**config.mk**
```make
export PLATFORM = ihp-sg13g2
export DESIGN_NAME = cla_sub_serial
export DESIGN_NICKNAME = d
export VERILOG_FILES = /design/src/rtl/cla_sub_serial.sv
export SDC_FILE = /design/constraint.sdc
export NUM_CORES = 1
export LEC_CHECK = 0
export ABC_AREA = 0
export BUFFER_PORTS_ARGS = -buffer_cell sg13g2_buf_2
export CAP_MARGIN = 20
export CORE_MARGIN = 17
export CORE_UTILIZATION = 45
export DETAILED_ROUTE_END_ITERATION = 8
export PLACE_DENSITY = 0.69
export SYNTH_ARGS = -nofsm -noshare
export SYNTH_HDL_FRONTEND = slang
export SYNTH_SLANG_ARGS = --single-unit
```
**constraint.sdc**
```tcl
create_clock -name clk -period 3.2 [get_ports clk]
set_clock_uncertainty 0.1 [all_clocks]
set_input_delay 0.64 -clock clk [delete_from_list [all_inputs] [get_ports clk]]
set_output_delay 0.64 -clock clk [all_outputs]
set_load 0.05 [all_outputs]
```
**src/rtl/cla_sub_serial.sv**
```systemverilog
// Purpose : iterative unsigned subtractor d = a - b - bin, one 4-bit lookahead slice per clock, LS nibble first.
// Latency : out_valid rises WIDTH/4 clocks after the accepting edge; repeat interval WIDTH/4+2 with out_ready high.
// Backpr. : result held in DONE until out_ready; in_ready low while busy, so no operands are taken mid-operation.
//
// Ports: clk/rst (async active-high); in_valid/in_ready with a, b, bin; out_valid/out_ready with d, bout;
//        busy is high in CALC or DONE. Optional macro CLA_SUB_OVF_EN adds ovf (signed overflow of a - b - bin).
module cla_sub_serial #(
  parameter int WIDTH = 16
) (
  input  logic             clk,
  input  logic             rst,
  input  logic             in_valid,
  output logic             in_ready,
  input  logic [WIDTH-1:0] a,
  input  logic [WIDTH-1:0] b,
  input  logic             bin,
  output logic             out_valid,
  input  logic             out_ready,
  output logic [WIDTH-1:0] d,
  output logic             bout,
  output logic             busy
`ifdef CLA_SUB_OVF_EN
  ,
  output logic             ovf
`endif
);

  localparam int NIB = WIDTH / 4;
  localparam int KW  = (NIB > 1) ? $clog2(NIB) : 1;

  generate
    if ((WIDTH % 4) != 0 || WIDTH < 4) begin : g_bad_width
      $error("cla_sub_serial: WIDTH must be a multiple of 4 and at least 4");
    end
  endgenerate

  typedef enum logic [1:0] {IDLE, CALC, DONE} state_t;

  state_t            state, state_nxt;
  logic [WIDTH-1:0]  a_q, b_q, d_q;
  logic [KW-1:0]     k_q;
  logic              brw_q;
  logic              bout_q;
  logic              last;

  // Lookahead slice: a + ~b + ~borrow on the current nibble.
  logic [3:0] an, bn, p, g, sum;
  logic       c0, c1, c2, c3, c4;

  always_comb begin
    an = a_q[{k_q, 2'b00} +: 4];
    bn = ~b_q[{k_q, 2'b00} +: 4];
    p  = an ^ bn;
    g  = an & bn;
    c0 = ~brw_q;
    c1 = g[0] | (p[0] & c0);
    c2 = g[1] | (p[1] & g[0]) | (p[1] & p[0] & c0);
    c3 = g[2] | (p[2] & g[1]) | (p[2] & p[1] & g[0]) | (p[2] & p[1] & p[0] & c0);
    c4 = g[3] | (p[3] & g[2]) | (p[3] & p[2] & g[1]) | (p[3] & p[2] & p[1] & g[0])
       | (p[3] & p[2] & p[1] & p[0] & c0);
    sum = p ^ {c3, c2, c1, c0};
  end

  assign last = (k_q == KW'(NIB - 1));

  always_comb begin
    state_nxt = state;
    case (state)
      IDLE:    if (in_valid)  state_nxt = CALC;
      CALC:    if (last)      state_nxt = DONE;
      DONE:    if (out_ready) state_nxt = IDLE;
      default:                state_nxt = IDLE;
    endcase
  end

  always_ff @(posedge clk or posedge rst) begin
    if (rst) state <= IDLE;
    else     state <= state_nxt;
  end

  always_ff @(posedge clk or posedge rst) begin
    if (rst) begin
      a_q    <= '0;
      b_q    <= '0;
      d_q    <= '0;
      k_q    <= '0;
      brw_q  <= 1'b0;
      bout_q <= 1'b0;
    end else begin
      case (state)
        IDLE: if (in_valid) begin
          a_q   <= a;
          b_q   <= b;
          brw_q <= bin;
          k_q   <= '0;
        end
        CALC: begin
          d_q[{k_q, 2'b00} +: 4] <= sum;
          brw_q                  <= ~c4;
          k_q                    <= k_q + KW'(1);
          if (last) bout_q <= ~c4;
        end
        default: ;
      endcase
    end
  end

`ifdef CLA_SUB_OVF_EN
  // sum[3] on the final slice is the result sign bit.
  logic ovf_q;
  always_ff @(posedge clk or posedge rst) begin
    if (rst) ovf_q <= 1'b0;
    else if (state == CALC && last)
      ovf_q <= (a_q[WIDTH-1] != b_q[WIDTH-1]) && (sum[3] != a_q[WIDTH-1]);
  end
  assign ovf = ovf_q;
`endif

  // Handshake outputs decode straight from state so reset clears them with no clock.
  assign in_ready  = (state == IDLE);
  assign out_valid = (state == DONE);
  assign busy      = (state != IDLE);
  assign d         = d_q;
  assign bout      = bout_q;

endmodule

```
# Yosys cells after proc, flatten, opt, wreduce, memory -nomap -nowiden

Cells that the tools add are included.

Bitwise gates (word level): 32
Multiplexer cells: 9
Reductions and logical operators: 7
Magnitude comparators: 0
Shifts and indexed selects: 4
Add/subtract/negate cells: 2
$mul: 0
Eq/ne operators: 6
Div/mod/pow operators: 0

Operator list:

| kind                                                                   | count |
|---|---|
| 16-bit by 5-bit variable part select with 4-bit output                 | 2 |
| 1-bit AND                                                              | 16 |
| 16-bit bitwise mux                                                     | 1 |
| 4-bit by 6-bit variable shift with 16-bit output, first input constant | 1 |
| 4-bit by 6-bit variable part select with 16-bit output                 | 1 |
| 1-bit OR                                                               | 10 |
| 2-bit two-way mux                                                      | 4 |
| 4-bit XOR                                                              | 2 |
| 4-bit negator with 6-bit output                                        | 1 |
| 2-bit one-hot mux with 3 select lines                                  | 1 |
| 2-bit AND reduction                                                    | 3 |
| 4-bit AND                                                              | 1 |
| 2-bit == test, second input constant                                   | 2 |
| 2-bit != test, second input constant                                   | 2 |
| 4-bit inverter                                                         | 1 |
| 2-bit one-hot mux with 2 select lines                                  | 1 |
| 2-bit nonzero test                                                     | 2 |
| 3-bit AND reduction                                                    | 1 |
| 2-bit by 1-bit adder with 2-bit output, second input constant          | 1 |
| 2-bit by 1-bit == test with 1-bit output, second input constant        | 1 |
| 2-bit logical NOT                                                      | 1 |
| 2-bit by 1-bit != test with 1-bit output, second input constant        | 1 |
| 1-bit inverter                                                         | 2 |
| 1-bit one-hot mux with 2 select lines                                  | 1 |
| 1-bit two-way mux                                                      | 1 |

Input port bits: 37
RAM bits: 0
Logic and storage cells: 67
Bits in latches: 0
Register bits: 54
Bits in read-only memories: 0
Memories kept: 0

# Depth between registers and ports, before layout

Gate-level depths: netlist of run 1.

Word-level depth: 10
Gate-level depth with buffers: 8
Depth with buffers taken out: 6

# Worst setup path after synthesis of run 1

OpenSTA, ideal clock, no wires.

Path type: reg-to-output
Start: register state[0]
End: output busy
Arrival: 0.937 ns
Cell stages (with the launch flop): 3
Required time: 2.460 ns
Buffers on the path: 0
Path slack: 1.523 ns
Cell sequence: dfrbpq_1 nor2_1 inv_1

Longest elaborated chain between the ends: 1

RTL lines:

| what                   | line | source |
|---|---|---|
| from (decl)            | 39   | `state_t state, state_nxt;` |
| from (signal assigned) | 78   | `else state <= state_nxt;` |
| 2-bit nonzero test     | 122  | `assign busy = (state != IDLE);` |
| to (decl)              | 21   | `output logic busy` |

Every way passes these cells.

# Worst setup path in the final report of run 1

Start: register k_q[0]
End: register d_q[2], in the netlist d[2]

Longest elaborated chain between the ends: 10
Elaborated cells between the ends (all ways): 25

RTL lines:

| what                                                   | line   | source |
|---|---|---|
| from (decl)                                            | 41     | `logic [KW-1:0] k_q;` |
| from (signal assigned)                                 | 100    | `k_q <= k_q + KW'(1);` |
| 16-bit by 5-bit variable part select with 4-bit output | 52     | `bn = ~b_q[{k_q, 2'b00} +: 4];` |
| 4-bit inverter                                         | 52     |  |
| 4-bit XOR or 4-bit AND (tied branches)                 | 53, 54 |  |
| 1-bit AND                                              | 58     | `c3 = g[2] \| (p[2] & g[1]) \| (p[2] & p[1] & g[0]) \| (p[2] & p[1] & p[0] & c0);` |
| 1-bit OR or 1-bit AND (tied branches) (2 in a row)     | 58     |  |
| 1-bit OR                                               | 58     |  |
| 4-bit XOR                                              | 61     | `sum = p ^ {c3, c2, c1, c0};` |
| 4-bit by 6-bit variable part select with 16-bit output | 98     | `d_q[{k_q, 2'b00} +: 4] <= sum;` |
| 16-bit bitwise mux (*)                                 | 98     |  |
| to (signal, indexed assignment)                        | 98     |  |
| to (decl)                                              | 40     | `logic [WIDTH-1:0] a_q, b_q, d_q;` |

Every way passes the cells marked *; elsewhere a longest branch is shown, timed or not.
A chain may end at the register's enable or synchronous reset.

==> flow_metrics.py, run 1 <==
metrics = {
    "yosys": {
        "synth_nets": 215,
        "synth-xor-area-share": 0.0165,
        "ys_seq_elements": 54,
        "synth_area_leaders": "dfrbpq_1 60%, mux2_1 18%, mux4_1 6.9%",
        "synthCells": 178,
        "synth_comb_area_leader": "multiplexers",
        "yosysMostFrequentCell": "dfrbpq_1",
        "yosys.area_share.simple": 0.0669,
        "syn_area_um2": 4390,
        "synth-compound-area-share": 0.0339,
        "synth_top_area_share": 0.602,
        "synth-warning-count": 1,
        "muxShareOfSynthArea": 0.251,
        "ys_types": 20,
        "yosys-top-cells-count": "54 x dfrbpq_1, 44 x mux2_1, 10 x nand2_1, 9 x o21ai_1",
        "synth_area_per_cell_um2": 24.7,
        "yosysSeqAreaShare": 0.602,
        "synth_top_area_cell": "dfrbpq_1",
        "ys.flop_type": "dfrbpq_1",
    },
    "global_routing": {
        "grt_pass1_wl_um": 10600,
        "grt_util_all_layers": 0.0555,
        "grt_pass1_vias": 1660,
        "antenna_found_initial": 0,
        "grt_max_degree": 9,
        "grt_overflow": 0,
    },
    "worst_setup_path": {
        "crit_chain": "buf_1 > buf_1 > mux4_1 > nand2b_1 > a221oi_1 > nor2_1 > xor2_1 > mux2_1",
        "critPathMostFrequentCell": "buf_1",
        "crit_path_max_fanout": 7,
        "critPathCaptureType": "register",
        "cp_slowest_stage_delay_ns": 0.30,
        "crit_path_top_delay_cell": "buf_1",
        "worstPathArrival_ns": 2.02,
        "r2r_cells": 8,
        "critPathKind": "register to register",
        "cp.required_ns": 3.22,
        "startpoint_type": "register",
    },
    "route": {
        "drc": 0,
        "vias": 1461,
        "drt_wl_total_um": 6720,
        "wl_metal4_um": 33,
        "via_per_inst": 5.82,
        "drtIter0Drc": 69,
        "ant_nets": 0,
        "dr_wl_metal3_um": 3200,
        "wl_metal2_um": 3490,
        "firstDrtPassIters": 4,
        "wire_per_inst_um": 26.8,
    },
    "sta": {
        "rsz0062_at_grt": "no",
        "hold_viol": 0,
        "fin_crit_sh": 0.624,
        "maxSlewViolCount": 0,
        "fmax_ghz": 0.501,
        "layout_min_cycle_time_ns": 2.00,
        "tightest_slew_ns": 0.449,
        "setup_viol_count_final": 0,
        "relSlewSlack": 0.821,
        "finalSetupTns_ns": 0,
        "fanout_violations": 0,
    },
    "final_layout": {
        "fillers": 480,
        "antenna_cells": 0,
        "drive_above_1_share": 0.259,
        "final_util": 0.544,
        "nets": 288,
        "area_delta_synth_final_pct": 15.2,
    },
    "outcome": {
        "status": "completed",
    },
    "die": {
        "start_util": 0.472,
        "die_w_um": 133,
        "fp.coreArea_um2": 9300,
        "fp.dieH_um": 133,
        "die_area_um2": 17600,
        "io_pins": 57,
        "num_rows": 25,
        "taps": 0,
    },
    "clock_network": {
        "cts_setup_buffers": 0,
        "clk_path_buf_depth": 2,
        "cts_tree": "done",
        "cts_made_buffers": 9,
        "cts.htree.levels": 3,
        "cts_root_buffer": "buf_4",
        "cts_sinks": 54,
        "holdBufCountCts": 0,
        "ctsResizeCount": 0,
        "clk_latency_ns": 0.24,
        "path_clk_slew_ns": 0.05,
    },
    "placement": {
        "io_buffers": 56,
        "gp_congestion": 0.514,
        "hpwl_um": 5410,
    },
    "hold_path": {
        "hold_path_depth": 2,
        "hold_class": "register to register",
    },
    "job": {
        "cap_violations": 0,
    },
}
==> logic make-up after synthesis <==
logic type | Yosys count
AOI/OAI and AO/OA | 15
xor gates and xnor gates | 5
muxes | 52
buffers and inverters | 16
DFF | 54
and+or+nand+nor | 36
==> metal layers <==
layer	global-route usage	vias to the layer above	share of wire
Metal4	0	0	0.0049
Metal2	0.135	635	0.52
Metal3	0.0920	8	0.48
Metal5	0	-	0
Metal1	-	818	-
==> through the flow <==
step                setup WS [ns]  hold WS [ns]  std cells  instance area [µm²]
floorplan                    1.31         0.199        178                 4390
global placement             1.32         0.177        240                 4920
detailed placement           1.25         0.175        240                 4920
CTS                          1.20         0.190        251                 5060
global route                 1.03         0.201        251                 5060
finish                       1.20         0.186        251                 5060
==> final cells by class <==
type                       count  area [µm²]  area share
clock buffer                   9         131      0.0258
clock inverter                 2        10.9     0.00215
inverter                       8        43.5     0.00861
multi-input combinational    108        1620       0.320
sequential                    54        2650       0.523
timing repair buffer          70         610       0.121
==> state kept, by name, summed over array words and instances, names as in the netlist <==
| register | count |
|---|---|
| a_q | 16 |
| brw_q | 1 |
| k_q | 2 |
| b_q | 16 |
| state | 2 |
| bout | 1 |
| d | 16 |
==> path summary, 6_finish.rpt <==
kind	startpoint	to	slack, ns
max in group asynchronous	rst	b_q[9]$_DFFE_PP0P_	1.63
min reg2reg	d[15]$_DFFE_PP0P_	d[15]$_DFFE_PP0P_	0.19
max reg2reg	k_q[0]$_DFFE_PP0P_	d[2]$_DFFE_PP0P_	1.20
min in group asynchronous	rst	d[9]$_DFFE_PP0P_	0.64
min	d[15]$_DFFE_PP0P_	d[15]$_DFFE_PP0P_	0.19
max	k_q[0]$_DFFE_PP0P_	d[2]$_DFFE_PP0P_	1.20
==> critical path, delay by kind of cell (launching register included) <==
family | cells | cell delay (ns)
XOR/XNOR | 1 | 0.17
AO/OA/AOI/OAI | 1 | 0.22
AND/OR/NAND/NOR | 2 | 0.22
buffers and inverters | 2 | 0.48
flip-flops | 1 | 0.25
multiplexers | 2 | 0.44
==> placed cells by master, fill, tap and decap left out <==
cell type and n:
buf_2 56, mux2_1 44, dfrbpq_1 54, buf_1 14
xor2_1 2, nand3_1 2, inv_1 10, a22oi_1 1
a21oi_1 3, nand2b_1 8, nor2_1 8, xnor2_1 3
nor2b_1 7, nor3_1 1, a221oi_1 2, nand2_1 10
mux4_1 8, buf_4 9, o21ai_1 9
Power of run 1 is left out: the tool's default activity adds up to more than one toggle a clock period on the data nets, which glitch-free logic cannot reach.
==> run 2: changes to the inputs <==
==> constraint.sdc (replaced) <==
create_clock -name clk -period 2 [get_ports clk]
set_clock_uncertainty 0.1 [all_clocks]
set_input_delay 0.4 -clock clk [delete_from_list [all_inputs] [get_ports clk]]
set_output_delay 0.4 -clock clk [all_outputs]
set_load 0.05 [all_outputs]
==> run 2 against run 1 <==
Flip-flop and latch count unchanged. First-iteration DRC count down 25%. Highest routed layer unchanged. Critical path type unchanged. Non-clock buffer count up 5.
==> flow_metrics.py, run 2 (synthesized netlist as in run 1, its figures left out) <==
metrics = {
    "outcome": {
        "status": "completed",
    },
    "worst_setup_path": {
        "critPathKind": "register to register",
        "r2r_slack_ns": 0.34,
        "startpoint_type": "register",
        "worstPathArrival_ns": 1.66,
        "cp.required_ns": 1.99,
        "crit_path_max_fanout": 6,
        "r2r_cells": 6,
        "critPathCaptureType": "register",
    },
    "placement": {
        "place_area_um2": 4950,
        "gp_congestion": 0.514,
        "io_buffers": 56,
        "hpwl_um": 5670,
    },
    "clock_network": {
        "cts_root_buffer": "buf_4",
        "cts.htree.levels": 3,
        "cts_made_buffers": 9,
        "path_clk_slew_ns": 0.05,
        "cts_sinks": 54,
        "cts_setup_buffers": 0,
        "holdBufCountCts": 0,
        "clk_latency_ns": 0.23,
        "cts_tree": "done",
        "ctsResizeCount": 0,
        "clk_path_buf_depth": 2,
    },
    "sta": {
        "tightest_slew_ns": 0.417,
        "maxSlewViolCount": 0,
        "setup_viol_count_final": 0,
        "fin_crit_sh": 0.832,
        "fanout_violations": 0,
        "layout_min_cycle_time_ns": 1.66,
        "fmax_ghz": 0.601,
        "relSlewSlack": 0.834,
        "rsz0062_at_grt": "no",
        "finalSetupTns_ns": 0,
        "hold_viol": 0,
    },
    "die": {
        "start_util": 0.472,
        "fp.dieH_um": 133,
        "die_area_um2": 17600,
        "fp.coreArea_um2": 9300,
        "io_pins": 57,
        "num_rows": 25,
        "die_w_um": 133,
        "taps": 0,
    },
    "final_layout": {
        "area_delta_synth_final_pct": 16.0,
        "fillers": 505,
        "antenna_cells": 0,
        "nets": 293,
        "regArea_um2": 2650,
        "layout_common_cells": "56 x buf_2, 54 x dfrbpq_1, 44 x mux2_1",
        "multiInputGateArea_um2": 1620,
        "design_area_um2": 5090,
        "layout_commonest_cell": "buf_2",
        "drive_above_1_share": 0.254,
    },
    "route": {
        "drc": 0,
        "drt_wl_total_um": 7030,
        "ant_nets": 0,
        "wire_per_inst_um": 27.4,
        "via_per_inst": 5.81,
        "firstDrtPassIters": 4,
        "vias": 1488,
        "drtIter0Drc": 52,
    },
    "global_routing": {
        "grt_pass1_wl_um": 11000,
        "grt_max_degree": 9,
        "antenna_found_initial": 0,
        "grt_pass1_vias": 1637,
        "grt_overflow": 0,
        "grt_util_all_layers": 0.0578,
    },
    "job": {
        "cap_violations": 0,
    },
    "hold_path": {
        "hold_path_depth": 2,
        "hold_class": "register to register",
    },
}
[run 2: final timing paths]
check	start	end
max in group asynchronous	rst	b_q[12]$_DFFE_PP0P_
min reg2reg	d[15]$_DFFE_PP0P_	d[15]$_DFFE_PP0P_
min in group asynchronous	rst	d[5]$_DFFE_PP0P_
max	k_q[0]$_DFFE_PP0P_	d[15]$_DFFE_PP0P_
min	d[15]$_DFFE_PP0P_	d[15]$_DFFE_PP0P_
max reg2reg	k_q[0]$_DFFE_PP0P_	d[15]$_DFFE_PP0P_
[run 2: metrics by stage]
step	hold slack, ns	utilization	setup WS [ns]	instances
after global routing	0.211	0.548	0.205	256
final	0.189	0.548	0.336	256
after floorplan	0.199	-	0.346	178
after global placement	0.177	0.533	0.368	245
after CTS	0.192	0.548	0.336	256
after detailed placement	0.179	0.533	0.343	245
[run 2: area by class of cell]
| class | instances | area share |
|---|---|---|
| clock buffers | 9 | 0.0256 |
| flip-flops and latches | 54 | 0.519 |
| clock inverters | 2 | 0.00214 |
| inverters | 8 | 0.00855 |
| multi-input cells | 108 | 0.318 |
| repair buffers | 75 | 0.127 |
[run 2: worst max-delay path, cell delays in order, from the launching register on]
cell	delay (ns)
dfrbpq_1	0.32
buf_1	0.24
mux4_1	0.31
a221oi_1	0.18
o21ai_1	0.11
xnor2_1	0.16
o21ai_1	0.10
[run 2: metal layers]
metal   track usage  up-vias  routed length, µm
Metal1            -      835                  -
Metal2        0.141      649               3740
Metal3       0.0951        4               3280
Metal4            0        0                  7
Metal5            0        -                  0
Power of run 2 is left out for the same reason.
==> run 3: changes to the inputs <==
==> constraint.sdc (replaced) <==
create_clock -name clk -period 1.6 [get_ports clk]
set_clock_uncertainty 0.1 [all_clocks]
set_input_delay 0.32 -clock clk [delete_from_list [all_inputs] [get_ports clk]]
set_output_delay 0.32 -clock clk [all_outputs]
set_load 0.05 [all_outputs]
==> run 3 against run 2 <==
Global-route usage is 0.28 points higher. Critical path type unchanged. Flip-flop and latch count stayed put. Routed wire length is 3.3% higher. Register-to-register slack worse by 0.19 ns. Final area is 1.2% higher. Non-clock buffer count stayed put. Utilization is 0.64 points higher. Worst hold slack worse by 0.019 ns.
==> flow_metrics.py, run 3 (synthesized netlist as in run 1, its figures left out) <==
metrics = {
    "die": {
        "io_pins": 57,
        "fp.dieH_um": 133,
        "die_w_um": 133,
        "num_rows": 25,
        "fp.coreArea_um2": 9300,
        "die_area_um2": 17600,
        "taps": 0,
        "start_util": 0.472,
    },
    "worst_setup_path": {
        "startpoint_type": "register",
        "cp.required_ns": 1.60,
        "critPathKind": "register to register",
        "crit_path_max_fanout": 8,
        "worstPathArrival_ns": 1.45,
        "critPathCaptureType": "register",
    },
    "route": {
        "via_per_inst": 5.81,
        "firstDrtPassIters": 4,
        "ant_nets": 0,
        "drt_wl_total_um": 7260,
        "drtIter0Drc": 58,
        "drc": 0,
        "vias": 1488,
        "wire_per_inst_um": 28.4,
    },
    "hold_path": {
        "hold_class": "input pin to register",
    },
    "final_layout": {
        "drive_above_1_share": 0.285,
        "antenna_cells": 0,
        "final_util": 0.554,
        "design_area_um2": 5150,
        "fillers": 492,
        "multiInputGateArea_um2": 1620,
        "regArea_um2": 2650,
        "layout_commonest_cell": "buf_2",
        "layout_common_cells": "59 x buf_2, 54 x dfrbpq_1, 44 x mux2_1",
        "nets": 293,
        "area_delta_synth_final_pct": 17.3,
    },
    "sta": {
        "layout_min_cycle_time_ns": 1.45,
        "hold_viol": 0,
        "rsz0062_at_grt": "no",
        "finalWorstSetupSlack_ns": 0.150,
        "fmax_ghz": 0.690,
        "maxSlewViolCount": 0,
        "finalSetupTns_ns": 0,
        "fanout_violations": 0,
        "fin_crit_sh": 0.906,
        "tightest_slew_ns": 0.421,
        "setup_viol_count_final": 0,
        "relSlewSlack": 0.832,
    },
    "clock_network": {
        "cts_root_buffer": "buf_4",
        "cts_setup_buffers": 0,
        "ctsResizeCount": 0,
        "cts.htree.levels": 3,
        "cts_tree": "done",
        "holdBufCountCts": 0,
        "clk_path_buf_depth": 2,
        "path_clk_slew_ns": 0.05,
        "clk_latency_ns": 0.24,
        "cts_made_buffers": 9,
        "cts_sinks": 54,
    },
    "global_routing": {
        "grt_pass1_wl_um": 11500,
        "grt_max_degree": 9,
        "grt_util_all_layers": 0.0606,
        "grt_pass1_vias": 1747,
        "grt_overflow": 0,
        "antenna_found_initial": 0,
    },
    "placement": {
        "pre_cts_slack_ns": 0.150,
        "io_buffers": 56,
        "place_area_um2": 5010,
        "gp_congestion": 0.504,
        "hpwl_um": 5860,
    },
    "outcome": {
        "status": "completed",
    },
    "job": {
        "cap_violations": 0,
    },
}
## run 3: per-stage QoR
stage,std cells,hold WS (ns)
finish,256,0.169
global route,256,0.143
CTS,256,0.155
detailed placement,245,0.183
global placement,245,0.173
floorplan,178,0.199
## run 3: worst paths after layout
check,startpoint,end,slack [ns],cells past startpoint
setup / recovery,k_q[0]$_DFFE_PP0P_,d[15]$_DFFE_PP0P_,0.15,7
hold / removal,a[1],a_q[1]$_DFFE_PP0P_,0.17,2
setup reg to reg,k_q[0]$_DFFE_PP0P_,d[15]$_DFFE_PP0P_,0.15,7
hold reg to reg,d[15]$_DFFE_PP0P_,d[15]$_DFFE_PP0P_,0.20,2
max in group asynchronous,rst,b_q[3]$_DFFE_PP0P_,0.76,4
min in group asynchronous,rst,a_q[14]$_DFFE_PP0P_,0.34,2
## run 3: critical path, stage by stage, from the launching register on
cell,delay (ns)
dfrbpq_1,0.24
buf_1,0.21
mux4_1,0.29
nor2b_1,0.09
inv_1,0.06
nand2_1,0.07
xnor2_1,0.16
o21ai_1,0.10
## run 3: area by class of cell
cell class,instances,area share
sequential,54,0.513
multi-input combinational,108,0.314
timing repair buffer,75,0.137
clock buffer,9,0.0253
clock inverter,2,0.00211
inverter,8,0.00845
## run 3: metal layers
metal | up-vias | wire (µm) | track usage
Metal1 | 831 | - | -
Metal2 | 649 | 3900 | 0.149
Metal3 | 8 | 3330 | 0.0991
Metal5 | - | 0 | 0
Metal4 | 0 | 39 | 0
Power of run 3 is left out for the same reason.
